This design was run with modified .lib files in place of the original ASAP7 PDK's. Gate delays, capacitances and power were changed (see the excerpt below), so these are not the results of the original ASAP7. The PDK's .lef, .gds and wire RC files are unchanged.

--- config.mk ---
export PLATFORM = asap7
export DESIGN_NAME = spi_master_ctrl_flat
export DESIGN_NICKNAME = d
export VERILOG_FILES = /design/src/rtl/spi_master_ctrl_pkg.sv /design/src/rtl/spi_master_ctrl_if.sv /design/src/rtl/spi_master_ctrl_clk_gen.sv /design/src/rtl/spi_master_ctrl.sv /design/src/flat_wrapper.sv
export SDC_FILE = /design/constraint.sdc
export NUM_CORES = 1
export LEC_CHECK = 0
export ABC_AREA = 1
export BUFFER_PORTS_ARGS = -buffer_cell BUFx2_ASAP7_75t_R
export CAP_MARGIN = 20
export CORE_ASPECT_RATIO = 0.7
export CORE_UTILIZATION = 59
export CORNER = WC
export DETAILED_ROUTE_END_ITERATION = 8
export GPL_TIMING_DRIVEN = 0
export PLACE_DENSITY = 0.84
export SETUP_SLACK_MARGIN = 5.0
export SYNTH_ARGS = -nofsm -noshare
export SYNTH_HDL_FRONTEND = slang
export SYNTH_SLANG_ARGS = --single-unit
export WC_NLDM_LIB_FILES = /design/modified/asap7sc7p5t_AO_RVT_SS_nldm_211120.lib /design/modified/asap7sc7p5t_INVBUF_RVT_SS_nldm_220122.lib /design/modified/asap7sc7p5t_OA_RVT_SS_nldm_211120.lib /design/modified/asap7sc7p5t_SIMPLE_RVT_SS_nldm_211120.lib /design/modified/asap7sc7p5t_SEQ_RVT_SS_nldm_220123.lib
--- constraint.sdc ---
# times in ps, capacitances in fF
create_clock -name clk -period 350 [get_ports clk]
set_input_delay 70 -clock clk [delete_from_list [all_inputs] [get_ports clk]]
set_output_delay 70 -clock clk [all_outputs]
set_load 3 [all_outputs]
--- src/rtl/spi_master_ctrl_pkg.sv ---
// Shared state encoding, frame geometry and frame builder for the SPI memory master.
package spi_master_ctrl_pkg;

   typedef enum logic [2:0] {
      IDLE  = 3'd0,
      SETUP = 3'd1,
      SHIFT = 3'd2,
      HOLD  = 3'd3,
      GUARD = 3'd4
   } state_t;

   localparam int   FRAME_BITS = 16;
   localparam int   ADDR_W     = 7;
   localparam int   DATA_W     = 8;
   localparam logic RW_READ    = 1'b1;

   // Reads put an all-zero data byte on the wire.
   function automatic logic [FRAME_BITS-1:0] build_frame(input logic              rw,
                                                        input logic [ADDR_W-1:0] addr,
                                                        input logic [DATA_W-1:0] wdata);
      logic [DATA_W-1:0] data;
      data = (rw == RW_READ) ? '0 : wdata;
      return {addr, rw, data};
   endfunction

endpackage

--- src/rtl/spi_master_ctrl_if.sv ---
// Host-side request/response bus of the SPI memory master.
interface spi_master_ctrl_if;
   import spi_master_ctrl_pkg::*;

   logic              req;
   logic              rw;
   logic [ADDR_W-1:0] addr;
   logic [DATA_W-1:0] wdata;
   logic              busy;
   logic              done;
   logic [DATA_W-1:0] rdata;

   modport master (output req, rw, addr, wdata, input  busy, done, rdata);
   modport slave  (input  req, rw, addr, wdata, output busy, done, rdata);

endinterface

--- src/rtl/spi_master_ctrl_clk_gen.sv ---
// Half-period timer: phase-end strobes for every state, sclk toggling only while shifting.
module spi_clk_gen #(
   parameter int CLK_DIV = 4
) (
   input  logic clk,
   input  logic reset_n,
   input  logic en,         // count phases (any non-idle state)
   input  logic toggle_en,  // let sclk toggle at phase ends
   output logic sclk,
   output logic tick,       // last cycle of a CLK_DIV phase
   output logic pre_tick,   // one cycle before tick
   output logic rise,       // sclk goes high at the coming edge
   output logic fall        // sclk goes low at the coming edge
);

   localparam logic [7:0] LAST = 8'(CLK_DIV - 1);
   localparam logic [7:0] PRE  = 8'(CLK_DIV - 2);

   logic [7:0] cnt;

   assign tick     = en && (cnt == LAST);
   assign pre_tick = en && (cnt == PRE);
   assign rise     = tick && toggle_en && !sclk;
   assign fall     = tick && toggle_en &&  sclk;

   // NOTE: registered state uses <= so every flop samples pre-edge values regardless of block order.
   always_ff @(posedge clk or negedge reset_n) begin
      if (!reset_n) begin
         cnt  <= '0;
         sclk <= 1'b0;
      end else begin
         if (!en || tick) cnt <= '0;
         else             cnt <= cnt + 8'd1;

         if (!toggle_en) sclk <= 1'b0;
         else if (tick)  sclk <= !sclk;
      end
   end

endmodule

--- src/rtl/spi_master_ctrl.sv ---
// SPI master issuing one 16-bit {addr, rw, data} frame per accepted host request.
module spi_master_ctrl
   import spi_master_ctrl_pkg::*;
#(
   parameter int CLK_DIV = 4
) (
   input  logic             clk,
   input  logic             reset_n,
   spi_master_ctrl_if.slave bus,
   output logic             cs_pin,
   output logic             sclk_pin,
   output logic             mosi_pin,
   input  logic             miso_pin
);

   state_t                state, state_nxt;
   logic                  tick, pre_tick, rise, fall;
   logic                  cg_en, cg_toggle;
   logic [FRAME_BITS-1:0] tx_shreg;
   logic [DATA_W-1:0]     rx_shreg;
   logic [3:0]            bit_cnt;
   logic                  rw_q;
   logic                  accept, last_bit, guard_end;

   assign accept    = (state == IDLE) && bus.req;
   assign last_bit  = (bit_cnt == 4'(FRAME_BITS - 1));
   assign cg_en     = (state != IDLE);
   assign cg_toggle = (state == SHIFT);
   // done is registered one cycle early so it lands in the last GUARD cycle.
   assign guard_end = (state == GUARD) && pre_tick;
   assign bus.busy  = (state != IDLE) && !bus.done;

   spi_clk_gen #(.CLK_DIV(CLK_DIV)) u_clk_gen (
      .clk       (clk),
      .reset_n   (reset_n),
      .en        (cg_en),
      .toggle_en (cg_toggle),
      .sclk      (sclk_pin),
      .tick      (tick),
      .pre_tick  (pre_tick),
      .rise      (rise),
      .fall      (fall)
   );

   always_ff @(posedge clk or negedge reset_n) begin
      if (!reset_n) state <= IDLE;
      else          state <= state_nxt;
   end

   // NOTE: every output of this block gets a default first, so no path leaves a latch behind.
   always_comb begin
      state_nxt = state;
      cs_pin    = 1'b1;
      mosi_pin  = 1'b0;
      unique case (state)
         IDLE:  if (accept) state_nxt = SETUP;
         SETUP: begin
            cs_pin   = 1'b0;
            mosi_pin = tx_shreg[FRAME_BITS-1];
            if (tick) state_nxt = SHIFT;
         end
         SHIFT: begin
            cs_pin   = 1'b0;
            mosi_pin = tx_shreg[FRAME_BITS-1];
            if (fall && last_bit) state_nxt = HOLD;
         end
         HOLD: begin
            cs_pin = 1'b0;
            if (tick) state_nxt = GUARD;
         end
         GUARD:   if (tick) state_nxt = IDLE;
         default: state_nxt = IDLE;
      endcase
   end

   // Shift registers are plain flops, so they share the async reset with the FSM.
   always_ff @(posedge clk or negedge reset_n) begin
      if (!reset_n) begin
         tx_shreg  <= '0;
         rx_shreg  <= '0;
         bit_cnt   <= '0;
         rw_q      <= 1'b0;
         bus.done  <= 1'b0;
         bus.rdata <= '0;
      end else begin
         bus.done <= guard_end;
         if (accept) begin
            tx_shreg <= build_frame(bus.rw, bus.addr, bus.wdata);
            rx_shreg <= '0;
            bit_cnt  <= '0;
            rw_q     <= bus.rw;
         end else if (fall) begin
            tx_shreg <= {tx_shreg[FRAME_BITS-2:0], 1'b0};
            bit_cnt  <= bit_cnt + 4'd1;
         end
         // Only the data byte (bits 7..0 of the frame) carries read data back.
         if (rise && (rw_q == RW_READ) && (bit_cnt >= 4'(FRAME_BITS - DATA_W)))
            rx_shreg <= {rx_shreg[DATA_W-2:0], miso_pin};
         if (guard_end && (rw_q == RW_READ))
            bus.rdata <= rx_shreg;
      end
   end

endmodule

--- src/flat_wrapper.sv ---
// flat-port wrapper written by rule: the top's interface ports become plain ports
module spi_master_ctrl_flat import spi_master_ctrl_pkg::*;
#(
   parameter int CLK_DIV = 4
)
  (clk, reset_n, cs_pin, sclk_pin, mosi_pin, miso_pin, bus_req, bus_rw, bus_addr, bus_wdata, bus_busy, bus_done, bus_rdata);
  spi_master_ctrl_if bus_i ();
  input  logic clk;
  input  logic reset_n;
  output logic cs_pin;
  output logic sclk_pin;
  output logic mosi_pin;
  input  logic miso_pin;
  input wire logic [$bits(bus_i.req)-1:0] bus_req;
  input wire logic [$bits(bus_i.rw)-1:0] bus_rw;
  input wire logic [$bits(bus_i.addr)-1:0] bus_addr;
  input wire logic [$bits(bus_i.wdata)-1:0] bus_wdata;
  output wire logic [$bits(bus_i.busy)-1:0] bus_busy;
  output wire logic [$bits(bus_i.done)-1:0] bus_done;
  output wire logic [$bits(bus_i.rdata)-1:0] bus_rdata;
  assign bus_i.req = bus_req;
  assign bus_i.rw = bus_rw;
  assign bus_i.addr = bus_addr;
  assign bus_i.wdata = bus_wdata;
  assign bus_busy = bus_i.busy;
  assign bus_done = bus_i.done;
  assign bus_rdata = bus_i.rdata;
  spi_master_ctrl #(.CLK_DIV(CLK_DIV)) u_core (.clk(clk), .reset_n(reset_n), .bus(bus_i), .cs_pin(cs_pin), .sclk_pin(sclk_pin), .mosi_pin(mosi_pin), .miso_pin(miso_pin));
endmodule
--- asap7_excerpts/config.mk ---
# Excerpt of asap7/config.mk
# The design's config.mk overrides what is set with ?=.
export DONT_USE_CELLS          = *x1p*_ASAP7* *xp*_ASAP7*
export DONT_USE_CELLS          += SDF* ICG*
export IO_PLACER_H             ?= M4
export IO_PLACER_V             ?= M5
export MIN_ROUTING_LAYER       ?= M2
export MIN_CLK_ROUTING_LAYER   ?= M4
export MAX_ROUTING_LAYER       ?= M7
--- asap7_excerpts/tech.lef ---
# Excerpt of asap7/lef/asap7_tech_1x_201209.lef
LAYER M2
  TYPE ROUTING ;
  DIRECTION HORIZONTAL ;
  WIDTH 0.018 ;
  PITCH 0.045 0.036 ;
END M2
LAYER M3
  TYPE ROUTING ;
  DIRECTION VERTICAL ;
  PITCH 0.036 ;
  WIDTH 0.018 ;
END M3
LAYER M4
  TYPE ROUTING ;
  DIRECTION HORIZONTAL ;
  PITCH 0.048 ;
  WIDTH 0.024 ;
END M4
LAYER M5
  TYPE ROUTING ;
  DIRECTION VERTICAL ;
  PITCH 0.048 ;
  WIDTH 0.024 ;
END M5
LAYER M6
  TYPE ROUTING ;
  DIRECTION HORIZONTAL ;
  PITCH 0.064 ;
  WIDTH 0.032 ;
END M6
LAYER M7
  TYPE ROUTING ;
  DIRECTION VERTICAL ;
  PITCH 0.064 ;
  WIDTH 0.032 ;
  TYPE ROUTING ;
  DIRECTION VERTICAL ;
END M7
# Excerpt of asap7/lef/asap7sc7p5t_28_R_1x_220121a.lef
SITE asap7sc7p5t
  CLASS CORE ;
  SIZE 0.054 BY 0.270 ;
END asap7sc7p5t
--- asap7_excerpts/setRC.tcl ---
# Excerpt of asap7/setRC.tcl
# Resistance in kohm and capacitance in fF, per um of wire. Final timing uses extracted values instead.
set_layer_rc -layer M2 -resistance 4.62311E-02 -capacitance 1.84542E-01
set_layer_rc -layer M3 -resistance 3.63251E-02 -capacitance 1.53955E-01
set_layer_rc -layer M4 -resistance 2.03083E-02 -capacitance 1.89434E-01
set_layer_rc -layer M5 -resistance 1.93005E-02 -capacitance 1.71593E-01
set_layer_rc -layer M6 -resistance 1.18619E-02 -capacitance 1.76146E-01
set_layer_rc -layer M7 -resistance 1.25311E-02 -capacitance 1.47030E-01
set_wire_rc -signal -resistance 3.23151E-02 -capacitance 1.73323E-01
set_wire_rc -clock -resistance 5.13971E-02 -capacitance 1.44549E-01
--- asap7_excerpts/modified/cells.lib ---
/* Modified .lib (not the original ASAP7 values) */
/* Excerpt of the modified library that the flow read. Cells: for some kinds of gate, the type with
   the most total area after synthesis of the first run. It also covers part of the worst setup path
   after layout of the first run. Delay tables are given for some arcs of that path, cut to the rows
   and columns near its slews and loads. Where several tables fit an arc's edges, the slowest sets
   its delay; tables that set no delay on this path are left out. The other tables are samples, cut
   to their first index points. Units and nominal conditions, the same in each file, are given once.
   Everything else is left out. */
/* /design/modified/asap7sc7p5t_AO_RVT_SS_nldm_211120.lib (modified) */
library (asap7sc7p5t_AO_RVT_SS_nldm_211120) {
  delay_model : table_lookup;
  capacitive_load_unit (1,ff);
  leakage_power_unit : "1pW";
  time_unit : "1ps";
  voltage_unit : "1V";
  nom_voltage : 0.63;
  lu_table_template (delay_template_7x7_x1) {
    variable_1 : input_net_transition;
    variable_2 : total_output_net_capacitance;
  }
  cell (AO21x1_ASAP7_75t_R) {
    area : 0.08748;
    leakage_power () {
      value : 2696.51;
    }
    pin (Y) {
      direction : output;
      function : "(A1 * A2) + (B)";
      timing () {
        related_pin : "B";
        timing_sense : positive_unate;
        timing_type : combinational;
        when : "(!A1 * A2)";
        cell_fall (delay_template_7x7_x1) {
          index_1 ("10, 20");
          index_2 ("1.44, 2.88, 5.76");
          values ( \
            "24.9093, 30.2249, 39.9347", \
            "26.4876, 31.8033, 41.5142" \
          );
        }
      }
    }
    pin (A1) {
      direction : input;
      capacitance : 0.478491;
    }
    pin (A2) {
      direction : input;
      capacitance : 0.491274;
    }
    pin (B) {
      direction : input;
      capacitance : 0.492101;
    }
  }
}
/* /design/modified/asap7sc7p5t_INVBUF_RVT_SS_nldm_220122.lib (modified) */
library (asap7sc7p5t_INVBUF_RVT_SS_nldm_211120) {
  lu_table_template (delay_template_7x7_x1) {
    variable_1 : input_net_transition;
    variable_2 : total_output_net_capacitance;
  }
  cell (BUFx2_ASAP7_75t_R) {
    area : 0.0729;
    leakage_power () {
      value : 3092.88;
    }
    pin (Y) {
      direction : output;
      function : "A";
      timing () {
        related_pin : "A";
        timing_sense : positive_unate;
        timing_type : combinational;
        cell_rise (delay_template_7x7_x1) {
          index_1 ("5, 10, 20");
          index_2 ("2.88, 5.76, 11.52");
          values ( \
            "19.3081, 25.5875, 37.7308", \
            "20.5566, 26.7714, 38.9678", \
            "22.8608, 29.1459, 41.2945" \
          );
        }
      }
    }
    pin (A) {
      direction : input;
      capacitance : 0.49637;
    }
  }
  cell (INVx1_ASAP7_75t_R) {
    area : 0.04374;
    leakage_power () {
      value : 1180.95;
    }
    pin (Y) {
      direction : output;
      function : "!A";
      timing () {
        related_pin : "A";
        timing_sense : negative_unate;
        timing_type : combinational;
        cell_rise (delay_template_7x7_x1) {
          index_1 ("5, 10");
          index_2 ("0.72, 1.44, 2.88");
          values ( \
            "8.04818, 11.8449, 19.3417", \
            "9.48146, 13.3043, 20.8098" \
          );
        }
      }
    }
    pin (A) {
      direction : input;
      capacitance : 0.659793;
    }
  }
}
/* /design/modified/asap7sc7p5t_OA_RVT_SS_nldm_211120.lib (modified) */
library (asap7sc7p5t_OA_RVT_SS_nldm_211120) {
  lu_table_template (delay_template_7x7_x1) {
    variable_1 : input_net_transition;
    variable_2 : total_output_net_capacitance;
  }
  power_lut_template (power_template_7x7_x1) {
    variable_1 : input_transition_time;
    variable_2 : total_output_net_capacitance;
  }
  cell (OAI21x1_ASAP7_75t_R) {
    area : 0.11664;
    leakage_power () {
      value : 1813.75;
    }
    pin (Y) {
      direction : output;
      function : "(!A1 * !A2) + (!B)";
      timing () {
        related_pin : "A1";
        timing_sense : negative_unate;
        timing_type : combinational;
        cell_rise (delay_template_7x7_x1) {
          index_1 ("5, 10");
          index_2 ("0.72, 1.44");
          values ( \
            "9.52062, 12.4666", \
            "10.4094, 13.3414" \
          );
        }
      }
      internal_power () {
        related_pin : "B";
        when : "(!A1 * A2)";
        rise_power (power_template_7x7_x1) {
          index_1 ("5, 10, 20");
          index_2 ("0.72, 1.44, 2.88");
          values ( \
            "0.179616, 0.181863, 0.183835", \
            "0.176423, 0.178666, 0.181845", \
            "0.172118, 0.175139, 0.177258" \
          );
        }
      }
    }
    pin (A1) {
      direction : input;
      capacitance : 0.925416;
    }
    pin (A2) {
      direction : input;
      capacitance : 0.78693;
    }
    pin (B) {
      direction : input;
      capacitance : 1.0508;
    }
  }
}
/* /design/modified/asap7sc7p5t_SIMPLE_RVT_SS_nldm_211120.lib (modified) */
library (asap7sc7p5t_SIMPLE_RVT_SS_nldm_211120) {
  lu_table_template (delay_template_7x7_x1) {
    variable_1 : input_net_transition;
    variable_2 : total_output_net_capacitance;
  }
  power_lut_template (power_template_7x7_x1) {
    variable_1 : input_transition_time;
    variable_2 : total_output_net_capacitance;
  }
  cell (AND3x1_ASAP7_75t_R) {
    area : 0.08748;
    leakage_power () {
      value : 2216.47;
    }
    pin (Y) {
      direction : output;
      function : "(A * B * C)";
      timing () {
        related_pin : "A";
        timing_sense : positive_unate;
        timing_type : combinational;
        cell_rise (delay_template_7x7_x1) {
          index_1 ("5, 10");
          index_2 ("0.72, 1.44");
          values ( \
            "29.4503, 34.8078", \
            "30.562, 35.8879" \
          );
        }
      }
    }
    pin (A) {
      direction : input;
      capacitance : 0.647428;
    }
    pin (B) {
      direction : input;
      capacitance : 0.603137;
    }
    pin (C) {
      direction : input;
      capacitance : 0.602205;
    }
  }
  cell (NAND2x1_ASAP7_75t_R) {
    area : 0.08748;
    leakage_power () {
      value : 1142.29;
    }
    pin (Y) {
      direction : output;
      function : "(!A) + (!B)";
      timing () {
        related_pin : "A";
        timing_sense : negative_unate;
        timing_type : combinational;
        cell_rise (delay_template_7x7_x1) {
          index_1 ("20, 40, 80, 160");
          index_2 ("2.88, 5.76, 11.52");
          values ( \
            "24.5176, 37.7256, 63.9067", \
            "29.9034, 42.8505, 69.1088", \
            "39.9895, 53.7382, 80.0759", \
            "54.4082, 73.064, 101.598" \
          );
        }
      }
      internal_power () {
        related_pin : "B";
        rise_power (power_template_7x7_x1) {
          index_1 ("5, 10, 20");
          index_2 ("0.72, 1.44");
          values ( \
            "0.105287, 0.10858", \
            "0.100963, 0.105087", \
            "0.0976052, 0.0998294" \
          );
        }
      }
    }
    pin (A) {
      direction : input;
      capacitance : 1.03589;
    }
    pin (B) {
      direction : input;
      capacitance : 1.03538;
    }
  }
  cell (NOR2x1_ASAP7_75t_R) {
    area : 0.08748;
    leakage_power () {
      value : 1758.29;
    }
    pin (Y) {
      direction : output;
      function : "(!A * !B)";
      timing () {
        related_pin : "B";
        timing_sense : negative_unate;
        timing_type : combinational;
        cell_rise (delay_template_7x7_x1) {
          index_1 ("10, 20");
          index_2 ("0.72, 1.44");
          values ( \
            "13.2257, 17.897", \
            "16.1835, 20.8222" \
          );
        }
      }
    }
    pin (A) {
      direction : input;
      capacitance : 0.855587;
    }
    pin (B) {
      direction : input;
      capacitance : 0.869645;
    }
  }
  cell (OR3x1_ASAP7_75t_R) {
    area : 0.08748;
    leakage_power () {
      value : 1081.57;
    }
    pin (Y) {
      direction : output;
      function : "(A) + (B) + (C)";
      timing () {
        related_pin : "A";
        timing_sense : positive_unate;
        timing_type : combinational;
        cell_rise (delay_template_7x7_x1) {
          index_1 ("5, 10, 20");
          index_2 ("0.72, 1.44, 2.88");
          values ( \
            "12.898, 16.1656, 22.4268", \
            "14.0673, 17.3509, 23.6417", \
            "16.3992, 19.6654, 25.8846" \
          );
        }
      }
    }
    pin (A) {
      direction : input;
      capacitance : 0.439343;
    }
    pin (B) {
      direction : input;
      capacitance : 0.408722;
    }
    pin (C) {
      direction : input;
      capacitance : 0.409139;
    }
  }
  cell (TIEHIx1_ASAP7_75t_R) {
    area : 0.04374;
    leakage_power () {
      value : 1.12852;
    }
    pin (H) {
      direction : output;
      function : "1";
    }
  }
  cell (XNOR2x2_ASAP7_75t_R) {
    area : 0.16038;
    leakage_power () {
      value : 3476.76;
    }
    pin (Y) {
      direction : output;
      function : "(A * B) + (!A * !B)";
      timing () {
        related_pin : "A";
        timing_sense : positive_unate;
        timing_type : combinational;
        when : "B";
        cell_rise (delay_template_7x7_x1) {
          index_1 ("5, 10");
          index_2 ("1.44, 2.88");
          values ( \
            "27.0698, 32.0655", \
            "28.1932, 33.1907" \
          );
        }
      }
    }
    pin (A) {
      direction : input;
      capacitance : 0.839038;
    }
    pin (B) {
      direction : input;
      capacitance : 0.798676;
    }
  }
}
/* /design/modified/asap7sc7p5t_SEQ_RVT_SS_nldm_220123.lib (modified) */
library (asap7sc7p5t_SEQ_RVT_SS_nldm_220123) {
  lu_table_template (delay_template_7x7) {
    variable_1 : input_net_transition;
    variable_2 : total_output_net_capacitance;
  }
  power_lut_template (passive_power_template_7x1) {
    variable_1 : input_transition_time;
  }
  cell (DFFASRHQNx1_ASAP7_75t_R) {
    area : 0.37908;
    leakage_power () {
      value : 3203.51;
    }
    pin (QN) {
      direction : output;
      function : "IQN";
      timing () {
        related_pin : "CLK";
        timing_sense : non_unate;
        timing_type : rising_edge;
        cell_fall (delay_template_7x7) {
          index_1 ("20, 40, 80");
          index_2 ("1.44, 2.88, 5.76");
          values ( \
            "61.8993, 71.1315, 84.4857", \
            "66.3871, 75.6256, 88.9707", \
            "73.5709, 82.81, 96.1688" \
          );
        }
      }
    }
    pin (CLK) {
      direction : input;
      capacitance : 0.407943;
      internal_power () {
        when : "(!D * !RESETN * !SETN * !QN)";
        rise_power (passive_power_template_7x1) {
          index_1 ("5, 10");
          values ( \
            "0.178305, 0.176985" \
          );
        }
      }
    }
    pin (D) {
      direction : input;
      capacitance : 0.496142;
    }
    pin (RESETN) {
      direction : input;
      capacitance : 0.661783;
    }
    pin (SETN) {
      direction : input;
      capacitance : 0.964825;
    }
    ff (IQN,IQNN) {
      clear : "!SETN";
      clocked_on : "CLK";
      next_state : "!D";
      preset : "!RESETN";
    }
  }
}
Results with the modified .lib:
# --- Use of the excerpt's cells after synthesis of the first run ---
synth_cell_usage:
  columns: ["lib_cell", "n", "total_area_um2"]
  rows:
  - ["DFFASRHQNx1", 50, 18.954]
  - ["OAI21x1", 39, 4.549]
  - ["NAND2x1", 24, 2.100]
  - ["OR3x1", 21, 1.837]
  - ["INVx1", 41, 1.793]
  - ["AO21x1", 7, 0.612]
  - ["NOR2x1", 7, 0.612]
  - ["BUFx2", 8, 0.583]
  - ["AND3x1", 6, 0.525]
  - ["XNOR2x2", 1, 0.160]
  - ["TIEHIx1", 1, 0.044]
  - ["types not in the excerpt (16)", 60, 6.969]
  - ["total", 265, 38.739]

# --- Cell delays on the worst setup path of the routed design of the first run ---
# Extracted parasitics: loads include the wires, and delays are computed at the effective capacitance, not at the whole load.
layout_path_start:
  kind: "register to output"
  launch_clk_at_ps: 55.7
layout_path_arcs:
  columns: ["lib_cell", "pins", "edges", "wire_delay_in_ps", "input_transition_ps", "load_fF", "cell_delay_ps"]
  rows:
  - ["DFFASRHQNx1", "CLK -> QN", "rise -> fall", 0.0, 51.3, 4.49, 84.9]
  - ["NAND2x1", "A -> Y", "fall -> rise", 0.5, 51.3, 3.49, 35.5]
  - ["NAND2x1", "B -> Y", "rise -> fall", 0.2, 46.8, 1.53, 17.2]
  - ["AO21x1", "B -> Y", "fall -> fall", 0.2, 19.4, 2.06, 28.6]
  - ["NOR2x1", "B -> Y", "fall -> rise", 0.2, 19.4, 0.77, 16.3]
  - ["BUFx2", "A -> Y", "rise -> rise", 0.1, 19.6, 3.13, 23.2]
layout_capture:
  arrival_ps: 262.7
  required_ps: 280.0
  setup_slack_ps: 17.3

Results with the modified .lib:
==> results of run 1 <==
==> logic make-up (layout without fill, tap and decap cells) <==
group                     Yosys count  in the layout  share of synthesized area [%]
DFF                                50             50                          48.93
other                               1             50                         0.1129
and+or+nand+nor                    77             77                          18.48
buffers and inverters              55             98                          7.640
xor gates and xnor gates            1              1                         0.4140
AOI/OAI and AO/OA                  81             81                          24.43
==> routing by layer <==
layer	global-route usage [%]	vias to the layer above	wire [µm]
M7	0	-	0
M6	0	0	0
M3	14.51	173	295
M2	20.29	1428	239
M1	-	1002	-
M4	2.397	30	75
M5	2.239	0	19
==> state kept, by name, indices dropped and copies added (netlist names) <==
register               cells
u_core.u_clk_gen.cnt       8
u_core.tx_shreg           16
u_core.state               3
u_core.rx_shreg            8
u_core.rw_q                1
u_core.bus.done            1
u_core.u_clk_gen.sclk      1
u_core.bit_cnt             4
u_core.bus.rdata           8
==> worst max path at each step <==
stage                                from                end  slack (ps)  depth (start not counted)
after CTS                 u_core.state[0]           mosi_pin          16                          5
after floorplan           u_core.state[1]  u_core.bit_cnt[2]          88                          8
final                     u_core.state[1]           mosi_pin          17                          5
after global routing      u_core.state[1]           mosi_pin           7                          5
after detailed placement  u_core.state[1]    u_core.state[2]          66                          8
after global placement    u_core.state[0]    u_core.state[2]          66                          8
==> layout make-up <==
cell class | count | area (µm²) | area share (%)
Buffer | 12 | 0.9914 | 2.178
Clock buffer | 5 | 0.3645 | 0.8008
Clock inverter | 3 | 0.2770 | 0.6086
Inverter | 43 | 1.968 | 4.324
Multi-Input combinational cell | 159 | 16.78 | 36.87
Sequential cell | 50 | 18.95 | 41.64
Tap cell | 48 | 1.400 | 3.075
Tie cell | 50 | 2.187 | 4.805
Timing Repair Buffer | 35 | 2.595 | 5.701
==> worst max-delay path, delay by kind of cell (launching register included) <==
| family | cells | cell delay, ps |
|---|---|---|
| and+or+nand+nor | 3 | 69 |
| buffers and inverters | 1 | 23 |
| AOI/OAI and AO/OA | 1 | 29 |
| DFF | 1 | 85 |
==> repair_timing <==
item | 4_1_cts | 5_1_grt
hold buffers | 0 | 0
setup buffers | 0 | 3
setup endpoints to repair | 0 | 1
==> per-stage QoR <==
stage	area, µm²	setup WS, ps
2_1_floorplan	40.88	88.36
3_3_place_gp	44.61	66.49
3_5_place_dp	44.61	65.77
4_1_cts	45.26	16.31
5_1_grt	45.52	7.445
6_report	45.52	17.25
==> power breakdown <==
| part | internal (mW) | switching (mW) | total (mW) |
|---|---|---|---|
| combinational | 0.0936 | 0.135 | 0.229 |
| clock | 0.0173 | 0.0444 | 0.0618 |
| sequential | 0.120 | 0.0230 | 0.143 |
==> placed cells by master (no fill, tap or decap), types with 2 or more instances in the layout <==
cell type and count:
OAI22x1 10, OR2x2 8, OR3x1 21, TIEHIx1 50, INVx5 2, BUFx3 6, NAND2x2 2, DFFASRHQNx1 50
AOI21x1 5, BUFx2 45, NAND2x1 24, OAI21x1 39, NOR2x1 7, OA21x2 14, OR2x6 2, AND2x2 2
OA22x2 5, AO21x1 7, OR4x1 3, AND3x1 6, INVx1 41
==> impl_metrics.json, run 1 <==
{
  "status": "complete, no violations",
  "initial_core_util_pct": 62.20,
  "fin_nets": 376,
  "clock-root-buffer": "BUFx2",
  "maxCapViolations": 0,
  "critPathKind": "reg -> out",
  "area_growth_pct": 17.50,
  "synthTopCellsByArea": "DFFASRHQNx1 49%, OAI21x1 12%, NAND2x1 5.4%, OR3x1 4.7%, INVx1 4.6%",
  "synth_top_area_cell": "DFFASRHQNx1",
  "setup_viol": 0,
  "ff2ff_setup_slack_ps": 54,
  "grt_usage_pct": 8.021,
  "postSynthCellCount": 265,
  "crit_fanout": 6,
  "grt_pass1_wl_mm": 1.088,
  "finalPower_uw": 434.4,
  "crit_path_end_kind": "output port",
  "grt_pass1_vias": 2456,
  "hold_class": "in -> reg",
  "cts_sinks": 50,
  "path_common_cell": "NAND2x1",
  "synthTopCellsByCount": "50 x DFFASRHQNx1, 41 x INVx1, 39 x OAI21x1",
  "synth-seq-cells": 50,
  "finalCritPeriodShare_pct": 95.07,
  "crit_path_start_kind": "register",
  "clkSlewWorstSetupHoldPaths_ps": 51,
  "worstPathArrival_ps": 263,
  "clock_path_buffers": 2,
  "die-area_um2": 102.6,
  "hold_viol": 0,
  "wire_per_inst_um": 1.556,
  "min_to": "u_core.rx_shreg[0]",
  "synth-main-ff-cell": "DFFASRHQNx1",
  "drt-initial-drc-count": 74,
  "cpMaxStageDelayCell": "DFFASRHQNx1",
  "gp_congestion": 0.5191,
  "avgSynthCellArea_um2": 0.1462,
  "first_pass_iters": 3,
  "yosysWarnings": 1,
  "clock_latency_ps": 56,
  "reg2reg_to": "u_core.state[2]",
  "layout_min_cycle_time_ps": 332.7,
  "rsz0062_at_grt": "no",
  "maxSlewViolCount": 0,
  "finalHoldWorstSlack_ps": 23.29,
  "fillCellCount": 337,
  "dpl.cell_count": 394,
  "yosysMostFrequentCell": "DFFASRHQNx1",
  "hp-start": "miso_pin",
  "worstHoldPathCells": 3,
  "grt_max_degree": 51,
  "slew_headroom_pct": 32.06,
  "overflow": 0,
  "synth_top_area_share_pct": 48.93,
  "fin_tns_setup_ps": 0,
  "fin_cells": 405,
  "crit_chain": "NAND2x1 -> NAND2x1 -> AO21x1 -> NOR2x1 -> BUFx2",
  "place_hpwl_um": 478,
  "drive_above_1_share_pct": 26.05,
  "routed_wl_um": 630,
  "drc_errors": 0,
  "io_buffers": 32,
  "irDropWorstVdd_mv": 4.275,
  "via_per_inst": 6.501,
  "synth_cell_types": 27,
  "diodes": 0,
  "htree_levels": 2,
  "seq_area_frac_synth_pct": 48.93,
  "rr_startpoint": "u_core.state[1]",
  "cts_buffers": 5,
  "power_density_mw_per_mm2": 9542,
  "fp.dieH_um": 8.779,
  "pin_count": 33,
  "dieWidth_um": 11.68,
  "tightest_slew_ps": 217.4,
  "synth.cell_area_um2": 38.74,
  "fp-row-count": 24,
  "power.leakage_nw": 510.2,
  "r2r_cells": 8,
  "clock.fmax_mhz": 3005,
  "synth-async-reset-ratio_pct": 100.0,
  "core_um2": 62.29,
  "final_util_pct": 73.08,
  "final.setup_skew_ps": 8.069,
  "cts_tree": "done",
  "critPathMaxStageDelay_ps": 85,
  "antenna_left": 0,
  "ctsResizeCount": 0,
  "vias": 2633,
  "required_ps": 280
}
Power figures use the tool's default switching activity.
==> run 2, diff against run 1 <==
--- a/config.mk
+++ b/config.mk
@@ -9,11 +9,11 @@
 export BUFFER_PORTS_ARGS = -buffer_cell BUFx2_ASAP7_75t_R
 export CAP_MARGIN = 20
 export CORE_ASPECT_RATIO = 0.7
-export CORE_UTILIZATION = 59
+export CORE_UTILIZATION = 55
 export CORNER = WC
 export DETAILED_ROUTE_END_ITERATION = 8
 export GPL_TIMING_DRIVEN = 0
-export PLACE_DENSITY = 0.84
+export PLACE_DENSITY = 0.79
 export SETUP_SLACK_MARGIN = 5.0
 export SYNTH_ARGS = -nofsm -noshare
 export SYNTH_HDL_FRONTEND = slang
Results with the modified .lib:
==> impl_metrics.json, run 2 (same netlist as run 1, synthesis figures left out) <==
{
  "status": "complete, no violations",
  "final_util_pct": 67.31,
  "drive_above_1_share_pct": 25.42,
  "tightest_slew_ps": 214.3,
  "initial_core_util_pct": 57.45,
  "crit_path_end_kind": "output port",
  "setup_viol": 0,
  "fin_nets": 373,
  "finalCritPeriodShare_pct": 93.07,
  "required_ps": 280,
  "slew_headroom_pct": 33.03,
  "post-cts-setup-buffer-count": 0,
  "hold_viol": 0,
  "htree_levels": 2,
  "crit_path_start_kind": "register",
  "io_buffers": 32,
  "overflow": 0,
  "first_pass_iters": 3,
  "fp.dieH_um": 9.021,
  "grt_usage_pct": 7.797,
  "wl_m4_um": 56,
  "finalPower_uw": 432.7,
  "vias": 2612,
  "hold_class": "in -> reg",
  "worstPathArrival_ps": 256,
  "gp_congestion": 0.5382,
  "regMostFlops": "u_core.tx_shreg",
  "critPathKind": "reg -> out",
  "rsz0062_at_grt": "no",
  "dpl.cell_count": 396,
  "final.setup_skew_ps": 7.090,
  "fin_cells": 404,
  "critPathMaxStageDelay_ps": 83,
  "place_hpwl_um": 477.7,
  "m3WireLength_um": 285,
  "drc_errors": 0,
  "grt_max_degree": 51,
  "cts_sinks": 50,
  "area_growth_pct": 17.16,
  "fp-row-count": 25,
  "via_per_inst": 6.465,
  "largest_reg_flops": 16,
  "maxCapViolations": 0,
  "cpMaxStageDelayCell": "DFFASRHQNx1",
  "cts_buffers": 5,
  "power.leakage_nw": 505.8,
  "layout_min_cycle_time_ps": 325.7,
  "clock-root-buffer": "BUFx2",
  "clock_path_buffers": 2,
  "clkSlewWorstSetupHoldPaths_ps": 45,
  "maxSlewViolCount": 0,
  "fillCellCount": 351,
  "diodes": 0,
  "drt-m2-wl_um": 275,
  "final_cell_mix": "50 x DFFASRHQNx1, 50 x TIEHIx1, 45 x BUFx2",
  "dieWidth_um": 12.03,
  "path_common_cell": "NAND2x1",
  "grt_pass1_vias": 2490,
  "crit_fanout": 6,
  "power_density_mw_per_mm2": 9534,
  "ctsHoldBuffers": 0,
  "cts_tree": "done",
  "die-area_um2": 108.5,
  "grt_pass1_wl_mm": 1.093,
  "clock_latency_ps": 54,
  "antenna_left": 0,
  "wire_per_inst_um": 1.587,
  "core_um2": 67.43,
  "ctsResizeCount": 0,
  "crit_chain": "NAND2x1 -> NAND2x1 -> AO21x1 -> NOR2x1 -> BUFx2",
  "fin_tns_setup_ps": 0,
  "drt-initial-drc-count": 47,
  "pin_count": 33,
  "routed_wl_um": 641,
  "irDropWorstVdd_mv": 2.983,
  "clock.fmax_mhz": 3070
}
run 2: worst paths after layout:
path | endpoint | slack, ps | start | cells past startpoint
worst min register to register | u_core.tx_shreg[10] | 47 | u_core.tx_shreg[10] | 1
worst min-delay path | u_core.rx_shreg[0] | 26 | miso_pin | 3
worst max register to register | u_core.state[2] | 62 | u_core.state[1] | 8
worst max-delay path | mosi_pin | 24 | u_core.state[1] | 5
min in group asynchronous | u_core.tx_shreg[4] | 58 | reset_n | 1
max in group asynchronous | u_core.bus.rdata[6] | 244 | reset_n | 1
run 2: power by group:
part	switching (mW)	total (mW)	leakage [nW]	internal, mW
registers	0.0238	0.144	79.5	0.120
logic	0.133	0.223	409	0.0888
clock network	0.0422	0.0658	17.9	0.0236
run 2: layout make-up:
| type | instances | area, µm² | share of cell area [%] |
|---|---|---|---|
| buffer | 12 | 0.9914 | 2.184 |
| clock buffer | 6 | 0.5395 | 1.189 |
| clock inverter | 2 | 0.1750 | 0.3855 |
| inverter | 43 | 1.968 | 4.337 |
| multi-input combinational | 159 | 16.78 | 36.97 |
| sequential | 50 | 18.95 | 41.76 |
| tap | 50 | 1.458 | 3.212 |
| tie | 50 | 2.187 | 4.819 |
| timing repair buffer | 32 | 2.333 | 5.140 |
run 2: routing by layer:
metal	share of wire, %	track usage [%]
M3	44	13.84
M2	43	19.88
M5	3.7	2.568
M4	8.7	2.029
M7	0	0
M6	0	0
run 2: critical path, delay by kind of cell, from the launching register on:
kind / cells / cell delay, ps
buf+inv: 1 / 23
flops: 1 / 83
simple gates: 3 / 67
compound gates: 1 / 28
run 2: through the flow:
stage / worst slack (ps) / hold slack (ps) / area, µm²
after CTS: 22.81 / 24.82 / 45.39
after detailed placement: 66.10 / 48.93 / 44.67
final: 24.27 / 26.20 / 45.39
after floorplan: 88.36 / 46.86 / 40.88
after global placement: 67.68 / 48.06 / 44.67
after global routing: 6.931 / 22.14 / 45.39
==> run 3, diff against run 2 <==
--- a/config.mk
+++ b/config.mk
@@ -17,5 +17,7 @@
 export SETUP_SLACK_MARGIN = 5.0
 export SYNTH_ARGS = -nofsm -noshare
 export SYNTH_HDL_FRONTEND = slang
+export SYNTH_HIERARCHICAL = 1
+export SYNTH_MINIMUM_KEEP_SIZE = 0
 export SYNTH_SLANG_ARGS = --single-unit
 export WC_NLDM_LIB_FILES = /design/modified/asap7sc7p5t_AO_RVT_SS_nldm_211120.lib /design/modified/asap7sc7p5t_INVBUF_RVT_SS_nldm_220122.lib /design/modified/asap7sc7p5t_OA_RVT_SS_nldm_211120.lib /design/modified/asap7sc7p5t_SIMPLE_RVT_SS_nldm_211120.lib /design/modified/asap7sc7p5t_SEQ_RVT_SS_nldm_220123.lib
Results with the modified .lib:
==> impl_metrics.json, run 3 <==
{
  "first_pass_iters": 3,
  "fp-row-count": 26,
  "die-area_um2": 115.2,
  "final_util_pct": 69.11,
  "hold_class": "in -> reg",
  "power.leakage_nw": 818.3,
  "synthTopCellsByCount": "55 x INVx1, 50 x DFFASRHQNx1, 35 x OAI21x1",
  "setup_slack_ps": 10.24,
  "pin_count": 33,
  "power_density_mw_per_mm2": 3075,
  "cts_buffers": 5,
  "yosysMostFrequentCell": "INVx1",
  "synth-async-reset-ratio_pct": 100.0,
  "place_hpwl_um": 479,
  "synth_cell_types": 27,
  "layout_min_cycle_time_ps": 339.8,
  "synth_top_area_share_pct": 45.45,
  "fin_nets": 420,
  "synthTopCellsByArea": "DFFASRHQNx1 45%, OAI21x1 9.8%, INVx1 5.8%, NOR2x1 5.2%, NAND2x1 4.8%",
  "fp.dieH_um": 9.285,
  "antenna_left": 0,
  "fin_tns_setup_ps": 0,
  "place_ws_ps": -45.51,
  "synthXorXnorAreaFrac_pct": 0.7692,
  "status": "complete, no violations",
  "final_cell_mix": "53 x INVx1, 50 x DFFASRHQNx1, 50 x TIEHIx1",
  "initial_core_util_pct": 57.29,
  "synth_compound_area_share_pct": 20.73,
  "grt_pass1_wl_mm": 1.101,
  "area_growth_pct": 20.63,
  "postSynthCellCount": 297,
  "clkSlewWorstSetupHoldPaths_ps": 51,
  "io_buffers": 32,
  "crit_path_start_kind": "register",
  "layout_commonest_cell": "INVx1",
  "core_um2": 72.78,
  "via_per_inst": 5.927,
  "grt_pass1_vias": 2526,
  "cpMaxStageDelayCell": "DFFASRHQNx1",
  "required_ps": 386,
  "irDropWorstVdd_mv": 1.407,
  "worstPathArrival_ps": 376,
  "regMostFlops": "u_core/tx_shreg",
  "finalHoldWorstSlack_ps": 22.81,
  "synth.cell_area_um2": 41.70,
  "crit_path_end_kind": "register",
  "clock_path_buffers": 2,
  "slew_headroom_pct": 31.86,
  "diodes": 0,
  "crit_fanout": 10,
  "maxCapViolations": 0,
  "synth_top_area_cell": "DFFASRHQNx1",
  "overflow": 0,
  "critPathKind": "reg -> reg",
  "cts_sinks": 50,
  "rsz0062_at_grt": "yes",
  "finalCritPeriodShare_pct": 97.08,
  "hold_viol": 0,
  "routed_wl_um": 673,
  "drive_above_1_share_pct": 26.68,
  "grt_max_degree": 51,
  "crit_chain": "NAND2x2 -> INVx4 -> NAND2x2 -> NAND3x1 -> INVx2 -> NAND3x2 -> NOR3x2 -> INVx4 -> BUFx6f -> OR3x1 -> NOR2x1 -> OA21x2",
  "dieWidth_um": 12.41,
  "maxSlewViolCount": 0,
  "tightest_slew_ps": 218.0,
  "gp_congestion": 0.5050,
  "clock.fmax_mhz": 2943,
  "yosysWarnings": 34,
  "clock-root-buffer": "BUFx2",
  "htree_levels": 2,
  "seq_area_frac_synth_pct": 45.45,
  "finalPower_uw": 154.7,
  "setup_viol": 0,
  "critPathMaxStageDelay_ps": 78,
  "synth-simple-area-share_pct": 21.47,
  "wire_per_inst_um": 1.486,
  "vias": 2685,
  "largest_reg_flops": 16,
  "synth-main-ff-cell": "DFFASRHQNx1",
  "synth-seq-cells": 50,
  "avgSynthCellArea_um2": 0.1404,
  "fillCellCount": 417,
  "ctsHoldBuffers": 0,
  "synth_fa_ha_area_share_pct": 0,
  "synth_comb_area_leader": "simple AND/OR/NAND/NOR gates",
  "final.setup_skew_ps": 6.969,
  "clock_latency_ps": 56,
  "cts_tree": "done",
  "drc_errors": 0,
  "grt_usage_pct": 7.280,
  "drt-initial-drc-count": 45
}
run 3: where the power goes:
group | switching, mW | total (mW) | internal (mW)
Combinational | 0.00902 | 0.0156 | 0.00585
Sequential | 0.00114 | 0.0740 | 0.0728
Clock | 0.0471 | 0.0650 | 0.0179
Total | 0.0572 | 0.155 | 0.0966
run 3: final timing paths:
check / from / endpoint / slack [ps] / depth (start not counted)
max: u_core/state[0] / u_core/bit_cnt[3] / 10 / 12
min: bus_wdata[1] / u_core/tx_shreg[1] / 23 / 3
max reg2reg: u_core/state[0] / u_core/bit_cnt[3] / 10 / 12
min reg2reg: u_core/tx_shreg[0] / u_core/tx_shreg[0] / 49 / 1
max in group asynchronous: reset_n / u_core/tx_shreg[3] / 242 / 1
min in group asynchronous: reset_n / u_core/u_clk_gen/cnt[7] / 57 / 1
run 3: worst max-delay path, delay by kind of cell (launching register included):
| kind | cells | cell delay (ps) |
|---|---|---|
| flip-flops | 1 | 78 |
| AO/OA/AOI/OAI | 1 | 20 |
| AND/OR/NAND/NOR | 7 | 151 |
| buffers and inverters | 4 | 67 |
run 3: area by class of cell:
class | instances | area [µm²] | area share, %
inverters | 61 | 2.872 | 5.710
flip-flops and latches | 50 | 18.95 | 37.68
plain buffers | 15 | 2.012 | 4.000
clock inverters | 3 | 0.3062 | 0.6087
clock buffers | 5 | 0.3645 | 0.7246
tie cells | 50 | 2.187 | 4.348
multi-input cells | 169 | 18.30 | 36.38
repair buffers | 48 | 3.791 | 7.536
well taps | 52 | 1.516 | 3.014
run 3: per-stage QoR:
stage,area (µm²),instances
final,50.30,453
after global routing,50.30,453
after CTS,49.47,445
after detailed placement,48.06,429
after global placement,48.06,429
after floorplan,44.21,345
run 3: routing by layer:
metal / vias to the layer above / global-route usage [%] / wire, µm
M1: 1080 / - / -
M2: 1469 / 18.03 / 280
M3: 113 / 13.70 / 324
M4: 23 / 2.220 / 49
M5: 0 / 1.846 / 19
M6: 0 / 0 / 0
M7: - / 0 / 0
run 3: what timing repair did:
| action | CTS | global route |
|---|---|---|
| resized for setup | 3 | 2 |
| setup endpoints to repair | 35 | 9 |
| setup buffers | 8 | 8 |
| pin swaps | 3 | 4 |
run 3: cell families after synthesis:
logic type / count (synthesis)
compound gates: 75
other cells: 2
simple gates: 92
buf+inv: 76
xor+xnor: 2
flops: 50
